$ cat src/rtl/seq_detect_ctrl.sv
// Round-robin feeder for a 1011 serial detector: shifts each granted word MSB-first, counts matches, returns a result.
// Latency: grant to res_valid is WORD_W+3 cycles. Back-to-back grants are spaced WORD_W+4 cycles apart.
// Backpressure: requests wait while busy; DONE holds its result until res_ready. SEQ_CTRL_FIRST_POS_EN adds res_first.
module seq_detect_ctrl #(
    parameter int WORD_W = 8,
    parameter int CNT_W  = 16,
    parameter int RES_W  = $clog2(WORD_W + 1)
) (
    input  logic              clk,
    input  logic              reset,
    input  logic              req0_valid,
    input  logic [WORD_W-1:0] req0_data,
    output logic              req0_ready,
    input  logic              req1_valid,
    input  logic [WORD_W-1:0] req1_data,
    output logic              req1_ready,
    output logic              det_rst,
    output logic              det_bit,
    input  logic              det_seen,
    output logic              res_valid,
    input  logic              res_ready,
    output logic              res_id,
    output logic [RES_W-1:0]  res_count,
    output logic [CNT_W-1:0]  tot_matches,
`ifdef SEQ_CTRL_FIRST_POS_EN
    output logic [$clog2(WORD_W):0] res_first,
`endif
    output logic              busy
);

    localparam int IDX_W = $clog2(WORD_W);
    localparam int FP_W  = $clog2(WORD_W) + 1;
    localparam logic [IDX_W-1:0] LAST_IDX = IDX_W'(WORD_W - 1);

    typedef enum logic [2:0] {
        IDLE  = 3'd0,
        CLR   = 3'd1,
        SHIFT = 3'd2,
        DRAIN = 3'd3,
        DONE  = 3'd4
    } state_t;

    state_t              state_q, state_d;
    logic [WORD_W-1:0]   shreg_q, shreg_d;
    logic [IDX_W-1:0]    idx_q, idx_d;
    logic                last_grant_q, last_grant_d;
    logic                res_id_q, res_id_d;
    logic [RES_W-1:0]    res_count_q, res_count_d;
    logic [CNT_W-1:0]    tot_q, tot_d;
    logic [FP_W-1:0]     first_q, first_d;

    logic                grant_id;
    logic                sample;
    logic [FP_W-1:0]     sample_pos;

    always_comb begin
        state_d      = state_q;
        shreg_d      = shreg_q;
        idx_d        = idx_q;
        last_grant_d = last_grant_q;
        res_id_d     = res_id_q;
        res_count_d  = res_count_q;
        tot_d        = tot_q;
        first_d      = first_q;
        req0_ready   = 1'b0;
        req1_ready   = 1'b0;
        det_rst      = 1'b1;
        det_bit      = 1'b0;
        sample       = 1'b0;
        sample_pos   = '0;
        // Single requester wins outright; on a tie the one not served last goes.
        grant_id     = (req0_valid && req1_valid) ? ~last_grant_q : req1_valid;

        case (state_q)
            IDLE: begin
                // Ready is gated by reset so nothing is acknowledged while held in reset.
                if (reset && (req0_valid || req1_valid)) begin
                    req0_ready   = ~grant_id;
                    req1_ready   = grant_id;
                    shreg_d      = grant_id ? req1_data : req0_data;
                    last_grant_d = grant_id;
                    res_id_d     = grant_id;
                    res_count_d  = '0;
                    first_d      = FP_W'(WORD_W);
                    idx_d        = '0;
                    state_d      = CLR;
                end
            end
            CLR: begin
                state_d = SHIFT;
            end
            SHIFT: begin
                det_rst    = 1'b0;
                det_bit    = shreg_q[WORD_W-1];
                shreg_d    = shreg_q << 1;
                idx_d      = idx_q + IDX_W'(1);
                // det_seen lags the bit that completed a match by one cycle.
                sample     = det_seen && (idx_q != '0);
                sample_pos = FP_W'(idx_q) - FP_W'(1);
                if (idx_q == LAST_IDX) begin
                    state_d = DRAIN;
                end
            end
            DRAIN: begin
                det_rst    = 1'b0;
                sample     = det_seen;
                sample_pos = FP_W'(WORD_W - 1);
                state_d    = DONE;
            end
            DONE: begin
                if (res_ready) begin
                    state_d = IDLE;
                end
            end
            default: begin
                state_d = IDLE;
            end
        endcase

        if (sample) begin
            res_count_d = res_count_q + RES_W'(1);
            tot_d       = (&tot_q) ? tot_q : tot_q + CNT_W'(1);
            if (first_q == FP_W'(WORD_W)) begin
                first_d = sample_pos;
            end
        end
    end

    always_ff @(posedge clk or negedge reset) begin
        if (!reset) begin
            state_q      <= IDLE;
            shreg_q      <= '0;
            idx_q        <= '0;
            last_grant_q <= 1'b1;
            res_id_q     <= 1'b0;
            res_count_q  <= '0;
            tot_q        <= '0;
            first_q      <= '0;
        end else begin
            state_q      <= state_d;
            shreg_q      <= shreg_d;
            idx_q        <= idx_d;
            last_grant_q <= last_grant_d;
            res_id_q     <= res_id_d;
            res_count_q  <= res_count_d;
            tot_q        <= tot_d;
            first_q      <= first_d;
        end
    end

    assign res_valid   = (state_q == DONE);
    assign res_id      = res_id_q;
    assign res_count   = res_count_q;
    assign tot_matches = tot_q;
    assign busy        = (state_q != IDLE);

`ifdef SEQ_CTRL_FIRST_POS_EN
    assign res_first = first_q;
`else
    logic unused_first;
    assign unused_first = ^first_q;
`endif

endmodule

$ cat config.mk
export PLATFORM = ihp-sg13g2
export DESIGN_NAME = seq_detect_ctrl
export DESIGN_NICKNAME = d
export VERILOG_FILES = /design/src/rtl/seq_detect_ctrl.sv
export SDC_FILE = /design/constraint.sdc
export NUM_CORES = 1
export LEC_CHECK = 0
export ABC_AREA = 0
export BUFFER_PORTS_ARGS = -buffer_cell sg13g2_buf_2
export CORE_UTILIZATION = 54
export CTS_CLUSTER_DIAMETER = 120
export DETAILED_ROUTE_END_ITERATION = 10
export PLACE_DENSITY_LB_ADDON = 0.15
export SETUP_SLACK_MARGIN = 0.3
export SYNTH_ARGS = -nofsm -noshare
export SYNTH_HDL_FRONTEND = slang
export SYNTH_SLANG_ARGS = --single-unit
$ cat constraint.sdc
create_clock -name clk -period 1.3 [get_ports clk]
set_input_delay 0.13 -clock clk [delete_from_list [all_inputs] [get_ports clk]]
set_output_delay 0.13 -clock clk [all_outputs]
set_load 0.01 [all_outputs]
Yosys cells after proc, flatten, opt, wreduce, memory -nomap -nowiden:

Cells that the tools add are included.

* register bits: 36
* output and inout port bits: 27

* bitwise gates (word level): 3
* eq/ne operators: 8
* reduce and logical (&&, ||, !) cells: 17
* $add $sub $neg: 3
* multiplexer cells: 20

Operators with widths (number)
* $add 16x1->16 const B: 1
* $mux 8: 2
* $pmux 8 s2: 1
* $reduce_and 16->1: 1
* $pmux 3 s5: 1
* $mux 3: 4
* $mux 4: 3
* $reduce_and 2->1: 4
* $mux 1: 7
* $eq 3x2->1 const B: 2
* $eq 3x3->1 const B: 2
* $pmux 3 s2: 1
* $reduce_bool 2->1: 3
* $reduce_bool 3->1: 2
* $add 4x1->4 const B: 1
* $ne 2x2->1 const B: 2
* $add 3x1->3 const B: 1
* $eq 3x1->1 const B: 1
* $logic_and 1x1->1: 3
* $logic_not 3->1: 1
* $not 1->1: 3
* $reduce_and 3->1: 1
* $ne 2x1->1 const B: 1
* $pmux 1 s2: 1
* 2 further kinds: 2

Depth between registers and ports, before layout:

Gate-level depths: netlist of the first run.

* word-level depth: 5
* mapped depth: 6

Worst setup path after synthesis of the first run:

No wires, ideal clock.

* kind: flip-flop to flip-flop
* start: register tot_q[2] (netlist: tot_matches[2])
* end: register tot_q[13] (netlist: tot_matches[13])
* path slack: 0.241 ns
* path buffers: 0
* cell stages (with the launch flop): 5
* required time: 1.181 ns
* arrival: 0.940 ns
* period minus slack after synthesis: 1.059 ns
* cell sequence: dfrbpq_1 nand4_1 nor3_2 nand4_1 mux2_1

* longest elaborated chain between the ends: 3

Ends and longest elaborated chain
* start, declared: RTL line 49 `logic [CNT_W-1:0] tot_q, tot_d;`
* start signal, assigned: RTL line 146 `tot_q <= tot_d;`
* parallel branches: the longest is 3 deep, another holds $add 16x1->16

Parallel ways; which one is timed is not known.
A chain may end at the register's enable or synchronous reset.

Final worst setup path of the first run:

* start: register tot_q[3] (netlist: tot_matches[3])
* end: register tot_q[5] (netlist: tot_matches[5])

Same word-level chain as after synthesis.

==> results_dict.tcl, run 1 <==
set metrics [dict create \
    p_switching_uw 1220 \
    wl_per_cell_um 24.3 \
    viasPerCell 5.95 \
    synth_comb_area_leader "simple AND/OR/NAND/NOR gates" \
    synthFlopType "dfrbpq_1" \
    hold_viol 0 \
    worstMarginPinSlew_ns 0.243 \
    io_pins 49 \
    nNetsFinal 328 \
    ctsHoldBuffers 0 \
    grt_first_pass_wirelength_um 11400 \
    synth_top_area_share_pct 51.9 \
    n_fill_cell 253 \
    drcViolationCount 0 \
    synth.top_cells.by_count "36 x dfrbpq_1, 20 x o21ai_1, 15 x a21oi_1, 15 x nand2_1, 11 x nor2_1" \
    synth_area_leaders "dfrbpq_1 52%, o21ai_1 5.3%, mux2_1 4.8%" \
    setup_viol 0 \
    p_comb_share_pct 36.3 \
    power.density_nw_per_um2 922 \
    routed_wl_um 7480 \
    grt_usage_pct 7.93 \
    clkPwrFrac_pct 12.3 \
    grt_overflow 0 \
    cp_num_buf_inv 3 \
    crit_chain "nand4_1, buf_4, buf_1, buf_1, nor3_2, and2_1, mux2_1" \
    startpoint_type "register" \
    synth_simple_gate_area_share_pct 23.2 \
    yosysTopAreaCell "dfrbpq_1" \
    dieArea_um2 13100 \
    cpMaxStageDelayCell "dfrbpq_2" \
    gp_congestion 0.558 \
    synth_mux_area_share_pct 4.81 \
    grt_setup_unrepaired "yes" \
    dieHeight_um 114 \
    critPathMaxStageDelay_ns 0.19 \
    yosys_warnings 1 \
    clock_sinks 36 \
    numCtsBuffers 9 \
    regToRegSetupSlack_ns 0.19 \
    taps 0 \
    htreeDepth 3 \
    clk_latency_ns 0.22 \
    drt-pass1-iter-count 4 \
    ys_seq_area_share_pct 51.9 \
    ir_worst_vdd_mv 12.2 \
    place_hpwl_um 5070 \
    die_x_um 114 \
    r2r-start "tot_matches[3]" \
    path_delay_family "simple AND/OR/NAND/NOR gates" \
    worstSetupEndpointType "register" \
    core_um2 5950 \
    antenna_cells 0 \
    maxSlewHeadroom_pct 90.3 \
    drive_gt1_share_pct 36.4 \
    rr_worst_depth 7 \
    synth_xor_area_share_pct 2.14 \
    drt_iter0_markers 106 \
    outcome "complete, no violations" \
    antenna_found_initial 0 \
    synthDistinctLibCells 30 \
    path_class "reg -> reg" \
    synth_most_common_cell "dfrbpq_1" \
    synth_compound_area_share_pct 14.3 \
    arrival_ns 1.22 \
    timing.fmax_mhz 899 \
    placement.cell_area_um2 3900 \
    clk_pin_slew_ns 0.04 \
    clock-root-buffer "buf_4" \
    netlist_instances 194 \
    rows 20 \
    p_seq_share_pct 51.4 \
    swShare_pct 28.9 \
    finalInstanceArea_um2 4570 \
    r2r-end "tot_matches[5]" \
    cts_buffer_depth 2 \
    skew_ns 0.00396 \
    maxSlewViolCount 0 \
    syn_avg_cell_area_um2 17.5 \
    num_vias 1832 \
    grt_pass1_vias 1898 \
    drv_fanout 0 \
    grt_max_degree 9 \
    synth_fp_nets 216 \
    final.min_clock_period_ns 1.11 \
    critical_path_required_ns 1.41 \
    fin_crit_sh_pct 85.6 \
    ant_nets 0 \
    tns_ns 0 \
    critPathMaxFanout 3 \
    initial_utilization_pct 57.1 \
    cts_tree "done" \
    area_growth_pct 34.3 \
    crit_top_cell "buf_1" \
    maxCapViolCount 0 \
    p_int_uw 2990 \
    synthesis.area_um2 3400 \
    leakage_uw 0.120 \
    io_buffers 48 \
    synth_seq_cells 36 \
    min_path_type "in -> async" \
]
==> cell families (layout without fill, tap and decap cells) <==
family / after synthesis / count (layout)
buffers and inverters: 15 / 129
AO/OA/AOI/OAI: 47 / 47
AND/OR/NAND/NOR: 82 / 82
flip-flops: 36 / 36
multiplexers: 9 / 9
XOR/XNOR: 5 / 5
==> cell type report <==
class / instances / area, um^2 / share of cell area, %
Clock buffer: 9 / 131 / 2.86
Clock inverter: 4 / 21.8 / 0.477
Inverter: 9 / 49.0 / 1.07
Multi-Input combinational cell: 143 / 1600 / 35.1
Sequential cell: 36 / 1780 / 39.0
Timing Repair Buffer: 107 / 980 / 21.5
==> cell usage in the layout, fill, tap and decap left out, drive strengths merged, types with 4 or more instances in the layout <==
cell type | synthesis | layout
and3 | 9 | 9
o21ai | 20 | 20
dfrbpq | 36 | 36
nand2b | 8 | 8
and2 | 10 | 10
a21o | 4 | 4
mux2 | 9 | 9
inv | 9 | 13
a221oi | 8 | 8
nor3 | 5 | 5
nand4 | 6 | 6
buf | 6 | 116
nor2 | 12 | 12
nand3 | 7 | 7
a21oi | 15 | 15
nand2 | 16 | 16
==> sequential cells by signal, indices dropped and copies added (netlist names) <==
| register | flops |
|---|---|
| idx_q | 3 |
| state_q | 3 |
| tot_matches | 16 |
| res_count | 4 |
| last_grant_q | 1 |
| res_id | 1 |
| shreg_q | 8 |
==> per-stage QoR <==
step / util, % / hold WS (ns) / instances / total power (uW) / worst slack (ns)
after global routing: 76.7 / 0.107 / 308 / 4420 / 0.105
after global placement: 65.5 / 0.272 / 255 / 3210 / 0.112
after CTS: 73.5 / 0.118 / 297 / 3990 / 0.210
final: 76.7 / 0.117 / 308 / 4210 / 0.188
after floorplan: - / 0.227 / 194 / 2850 / 0.273
after detailed placement: 65.5 / 0.277 / 255 / 3240 / 0.107
==> routing by layer <==
metal	global-route usage [%]	wire length, um	up-vias	part of all wire (%)
Metal3	13.1	3350	57	45
Metal1	-	-	948	-
Metal5	0	20	-	0.27
Metal2	19.4	3900	825	52
Metal4	0	205	2	2.7
==> how the worst max path moves through the flow <==
stage	from	endpoint	slack, ns	depth (start not counted)
6_report	tot_matches[3]	tot_matches[5]	0.19	7
5_1_grt	tot_matches[3]	tot_matches[4]	0.11	7
4_1_cts	state_q[0]	req0_ready	0.21	5
3_5_place_dp	state_q[2]	tot_matches[8]	0.11	5
3_3_place_gp	idx_q[0]	tot_matches[8]	0.11	5
2_1_floorplan	state_q[2]	tot_matches[5]	0.27	5
==> what timing repair did <==
item / in CTS / in global routing
resized for setup: 26 / 23
pin swaps: 16 / 11
endpoints found under the setup margin: 33 / 36
setup buffers: 29 / 11
==> worst reg2reg max path: stages, from the launching register on <==
cell      delay, ns
dfrbpq_2       0.19
nand4_1        0.14
buf_4          0.12
buf_1          0.07
buf_1          0.07
nor3_2         0.11
and2_1         0.13
mux2_1         0.16
==> power groups by stage <==
| stage | combinational, uW | sequential [uW] | clock (uW) |
|---|---|---|---|
| 5_1_grt | 1650 | 2190 | 574 |
| 3_3_place_gp | 1040 | 2160 | 0 |
| 2_1_floorplan | 695 | 2160 | 0 |
| 4_1_cts | 1320 | 2150 | 522 |
| 3_5_place_dp | 1060 | 2170 | 0 |
| 6_report | 1530 | 2160 | 519 |
No activity file was read; power rests on OpenSTA's default activity.
==> inputs of run 2 (changes only) <==
--- a/config.mk
+++ b/config.mk
@@ -7,7 +7,7 @@
 export LEC_CHECK = 0
 export ABC_AREA = 0
 export BUFFER_PORTS_ARGS = -buffer_cell sg13g2_buf_2
-export CORE_UTILIZATION = 54
+export CORE_UTILIZATION = 58
 export CTS_CLUSTER_DIAMETER = 120
 export DETAILED_ROUTE_END_ITERATION = 10
 export PLACE_DENSITY_LB_ADDON = 0.15
==> constraint.sdc (replaced) <==
create_clock -name clk -period 1.28 [get_ports clk]
set_input_delay 0.128 -clock clk [delete_from_list [all_inputs] [get_ports clk]]
set_output_delay 0.128 -clock clk [all_outputs]
set_load 0.01 [all_outputs]
==> run 2 against run 1 <==
Net effect:
- the flow now finishes with violations (negative setup slack)
- critical endpoint is now tot_matches[12]
- die area fell by 4.8%
- largest cell class unchanged
- core utilization up 12 points
- sequential share of layout area down 2.2 points
- clock skew grew 0.0094 ns
- register-to-register slack lost 0.21 ns
==> results_dict.tcl, run 2 (synthesis results as in run 1) <==
set metrics [dict create \
    clock_sinks 36 \
    critPathMaxFanout 3 \
    routed_wl_um 10500 \
    crit_chain "buf_1, buf_2, nand3b_1, buf_2, nor2_2, buf_2, nand4_1, xnor2_1" \
    ir_worst_vdd_mv 8.55 \
    drive_gt1_share_pct 41.8 \
    ctsHoldBuffers 0 \
    cts_tree "done" \
    die_x_um 112 \
    grt_first_pass_wirelength_um 12400 \
    skew_ns 0.0134 \
    maxSlewViolCount 0 \
    clkPwrFrac_pct 12.4 \
    io_buffers 48 \
    grt_overflow 0 \
    timing.fmax_mhz 770 \
    dr_wl_metal3_um 4490 \
    drcViolationCount 0 \
    fin_crit_sh_pct 101 \
    wl_metal4_um 1040 \
    grt_pass1_vias 1984 \
    hp-start "res_ready" \
    min_to "state_q[2]" \
    maxSlewHeadroom_pct 88.2 \
    grt_usage_pct 8.86 \
    taps 0 \
    htreeDepth 3 \
    outcome "finished, violations left" \
    power.density_nw_per_um2 1010 \
    antenna_cells 0 \
    swShare_pct 31.4 \
    p_switching_uw 1540 \
    n_fill_cell 146 \
    regToRegSetupSlack_ns -0.02 \
    wl_metal2_um 4920 \
    critPathMaxStageDelay_ns 0.21 \
    viasPerCell 6.94 \
    startpoint_type "register" \
    clk_latency_ns 0.23 \
    mostFrequentLayoutCell "buf_2" \
    largest_reg_flops 16 \
    dieArea_um2 12400 \
    r2r-start "state_q[1]" \
    maxCapViolCount 0 \
    final.min_clock_period_ns 1.30 \
    arrival_ns 1.41 \
    drv_fanout 0 \
    nNetsFinal 335 \
    worstMarginPinSlew_ns 0.297 \
    fin_ws_ns -0.0179 \
    core_um2 5450 \
    hold_viol 0 \
    cts_buffer_depth 2 \
    grt_setup_unrepaired "yes" \
    antenna_found_initial 0 \
    path_delay_family "buffers and inverters" \
    numCtsBuffers 9 \
    worstSetupEndpointType "register" \
    crit_top_cell "buf_2" \
    area_growth_pct 42.7 \
    cpMaxStageDelayCell "dfrbpq_2" \
    rr_worst_depth 8 \
    gp_congestion 0.616 \
    drt_iter0_markers 265 \
    place_hpwl_um 5430 \
    p_seq_share_pct 46.2 \
    grt_max_degree 9 \
    min_path_type "in -> reg" \
    num_vias 2206 \
    ant_nets 0 \
    setup_viol 1 \
    path_class "reg -> reg" \
    wl_per_cell_um 32.9 \
    initial_utilization_pct 62.4 \
    rows 19 \
    io_pins 49 \
    leakage_uw 0.0873 \
    drt-pass1-iter-count 4 \
    r2r-end "tot_matches[12]" \
    place_ws_ns 0.0837 \
    clock-root-buffer "buf_4" \
    tns_ns -0.0179 \
    dieHeight_um 112 \
    cp_num_buf_inv 4 \
    final_cell_mix "65 x buf_2, 36 x buf_1, 25 x dfrbpq_1, 20 x o21ai_1, 15 x buf_8" \
    p_int_uw 3350 \
    violations "negative setup slack" \
    critical_path_required_ns 1.40 \
    hold_path_depth 4 \
    clk_pin_slew_ns 0.05 \
    p_comb_share_pct 41.4 \
]
## run 2: per-stage QoR
step | cells | hold WS (ns) | utilization, % | power (uW) | cell area (um^2)
6_report | 318 | 0.126 | 89.0 | 4890 | 4850
5_1_grt | 318 | 0.126 | 89.0 | 5100 | 4850
4_1_cts | 296 | 0.103 | 80.8 | 4090 | 4400
3_5_place_dp | 253 | 0.279 | 71.4 | 3300 | 3890
3_3_place_gp | 253 | 0.273 | 71.4 | 3220 | 3890
2_1_floorplan | 194 | 0.225 | - | 2910 | 3420
## run 2: how the worst max path moves through the flow
stage / from / depth (start not counted) / slack, ns / to
final: state_q[1] / 8 / -0.02 / tot_matches[12]
after global routing: state_q[1] / 8 / -0.06 / tot_matches[12]
after CTS: state_q[1] / 5 / 0.17 / req0_ready
after detailed placement: state_q[2] / 5 / 0.08 / tot_matches[8]
after global placement: tot_matches[0] / 5 / 0.16 / tot_matches[2]
after floorplan: tot_matches[8] / 4 / 0.28 / tot_matches[13]
## run 2: worst min-delay path: stages
cell	delay, ns
buf_2	0.06
inv_1	0.04
nand2_1	0.04
o21ai_1	0.05
## run 2: layer usage
metal	part of all wire, %	vias to the layer above	global-route usage, %
Metal5	0.13	-	0
Metal4	9.9	2	0.271
Metal2	47	1077	21.5
Metal1	-	968	-
Metal3	43	159	14.6
## run 2: area by class of cell
cell class	count	area [um^2]	area share [%]
multi-input cells	143	1640	33.8
flip-flops and latches	36	1780	36.8
clock buffers	12	152	3.14
clock inverters	4	21.8	0.449
inverters	9	54.4	1.12
repair buffers	114	1200	24.7
## run 2: power by group through the flow
stage,clock (uW),sequential [uW],combinational [uW]
after floorplan,0,2200,709
after global placement,0,2210,1010
after detailed placement,0,2230,1070
after CTS,563,2220,1310
after global routing,651,2290,2160
final,605,2260,2030
## run 2: timing repair
item / CTS / global route
gates resized for setup: 31 / 43
pin swaps: 16 / 25
setup buffers: 27 / 22
endpoints found under the setup margin: 36 / 37
endpoints found under the hold margin: 0 / 0
==> inputs of run 3 (changes only) <==
--- a/config.mk
+++ b/config.mk
@@ -7,7 +7,9 @@
 export LEC_CHECK = 0
 export ABC_AREA = 0
 export BUFFER_PORTS_ARGS = -buffer_cell sg13g2_buf_2
-export CORE_UTILIZATION = 58
+export CELL_PAD_IN_SITES_DETAIL_PLACEMENT = 1
+export CELL_PAD_IN_SITES_GLOBAL_PLACEMENT = 1
+export CORE_UTILIZATION = 46
 export CTS_CLUSTER_DIAMETER = 120
 export DETAILED_ROUTE_END_ITERATION = 10
 export PLACE_DENSITY_LB_ADDON = 0.15
==> run 3 against run 2 <==
Net effect:
- the flow now finishes without violations
- wire length rose by 0.68%
- clock power decreased by 2%
- critical path depth shrank 2
- core utilization fell by 20 points
- cell count is 4.7% higher
- combinational power shrank 7%
- power down 4.2%
- largest cell class unchanged
- via count down 2.0%
- maximum frequency is 11% higher
==> results_dict.tcl, run 3 (synthesis results as in run 1) <==
set metrics [dict create \
    outcome "complete, no violations" \
    routed_wl_um 10500 \
    timing.fmax_mhz 858 \
    drt_iter0_markers 116 \
    hold_path_depth 3 \
    fin_hold_ws_ns 0.152 \
    fin_crit_sh_pct 91.0 \
    dr_wl_metal3_um 3980 \
    clock-root-buffer "buf_4" \
    rows 22 \
    ctsHoldBuffers 0 \
    worstMarginPinSlew_ns 0.313 \
    multi_input_area_um2 1650 \
    maxCapViolCount 0 \
    ir_worst_vdd_mv 6.71 \
    grt_first_pass_wirelength_um 13100 \
    antenna_found_initial 0 \
    final_cell_mix "67 x buf_2, 52 x buf_1, 24 x dfrbpq_1, 20 x o21ai_1" \
    numPlacedInstances 255 \
    cts_tree "done" \
    gp_congestion 0.487 \
    critical_path_required_ns 1.39 \
    hold_viol 0 \
    nNetsFinal 350 \
    taps 0 \
    clk_latency_ns 0.23 \
    grt_usage_pct 8.29 \
    final.min_clock_period_ns 1.16 \
    setup_viol 0 \
    wl_metal4_um 693 \
    finalInstanceArea_um2 4890 \
    initial_utilization_pct 47.8 \
    top_layer "Metal4" \
    worstSetupEndpointType "register" \
    placement.cell_area_um2 3900 \
    leakage_uw 0.132 \
    place_ws_ns 0.0804 \
    arrival_ns 1.27 \
    min_path_type "in -> reg" \
    r2r-end "res_count[1]" \
    critPathMaxFanout 4 \
    grt_setup_unrepaired "yes" \
    maxSlewViolCount 0 \
    numCtsBuffers 9 \
    startpoint_type "register" \
    die_x_um 121 \
    viasPerCell 6.49 \
    drive_gt1_share_pct 41.1 \
    antenna_cells 0 \
    instances_no_fill 333 \
    power.density_nw_per_um2 957 \
    drv_fanout 0 \
    grt_overflow 0 \
    skew_ns 0.00881 \
    area_growth_pct 44.0 \
    wl_per_cell_um 31.6 \
    largest_reg_flops 16 \
    path_class "reg -> reg" \
    core_um2 7110 \
    min_to "state_q[0]" \
    dieHeight_um 121 \
    n_fill_cell 470 \
    seqCellArea_um2 1790 \
    mostFrequentLayoutCell "buf_2" \
    drcViolationCount 0 \
    fin_ws_ns 0.115 \
    drt-pass1-iter-count 4 \
    cts_buffer_depth 2 \
    io_buffers 48 \
    io_pins 49 \
    num_vias 2162 \
    htreeDepth 3 \
    clk_pin_slew_ns 0.04 \
    maxSlewHeadroom_pct 87.5 \
    wl_metal2_um 5860 \
    r2r-start "state_q[0]" \
    hp-start "res_ready" \
    tns_ns 0 \
    regToRegSetupSlack_ns 0.12 \
    grt_max_degree 9 \
    clock_sinks 36 \
    ant_nets 0 \
    rr_worst_depth 6 \
    place_hpwl_um 5670 \
    grt_pass1_vias 1985 \
    dieArea_um2 14600 \
]
## run 3: cell count changes in the layout (fill, tap and decap cells not counted), moves of 2 or more
| cell | delta |
|---|---|
| buf_4 | +3 |
| buf_2 | +2 |
| and2_1 | -2 |
| buf_1 | +16 |
| buf_8 | -6 |
| and2_2 | +2 |
## run 3: worst max path at each step
stage                         from               to  slack, ns  cells after the start
floorplan           tot_matches[8]  tot_matches[13]       0.28                      4
global placement    tot_matches[3]   tot_matches[2]       0.15                      5
detailed placement  tot_matches[0]   tot_matches[2]       0.08                      5
CTS                     state_q[1]       req0_ready       0.19                      5
global route            state_q[0]     res_count[1]       0.07                      6
finish                  state_q[0]     res_count[1]       0.12                      6
## run 3: stage by stage
| stage | power, uW | utilization, % |
|---|---|---|
| after detailed placement | 3310 | 55.0 |
| after CTS | 4200 | 63.4 |
| after global routing | 4910 | 68.9 |
| after global placement | 3260 | 55.0 |
| after floorplan | 2910 | - |
| final | 4680 | 68.9 |
## run 3: repair_timing
item	in CTS	in global routing
hold endpoints to repair	0	0
pin swaps	18	26
setup buffers	35	27
resized for setup	32	42
setup endpoints to repair	33	38
## run 3: area by class of cell
type | count | share of cell area [%]
clock buffer | 12 | 3.11
clock inverter | 4 | 0.445
multi-input combinational | 143 | 33.7
sequential | 36 | 36.5
timing repair buffer | 129 | 25.2
inverter | 9 | 1.04
## run 3: worst max-delay path, cell delays in order, from the launching register on
cell	delay (ns)
dfrbpq_2	0.20
buf_2	0.08
nor4_2	0.23
buf_2	0.17
or2_1	0.12
mux2_1	0.18
a21oi_2	0.07
## run 3: power breakdown
part	internal (uW)	switching [uW]	total, uW
Sequential	2030	166	2200
Clock	294	300	594
Combinational	917	976	1890
## run 3: layer usage
metal | vias up | GRT usage (%)
Metal1 | 997 | -
Metal3 | 119 | 11.9
Metal2 | 1046 | 22.4
Metal4 | 0 | 0
Metal5 | - | 0
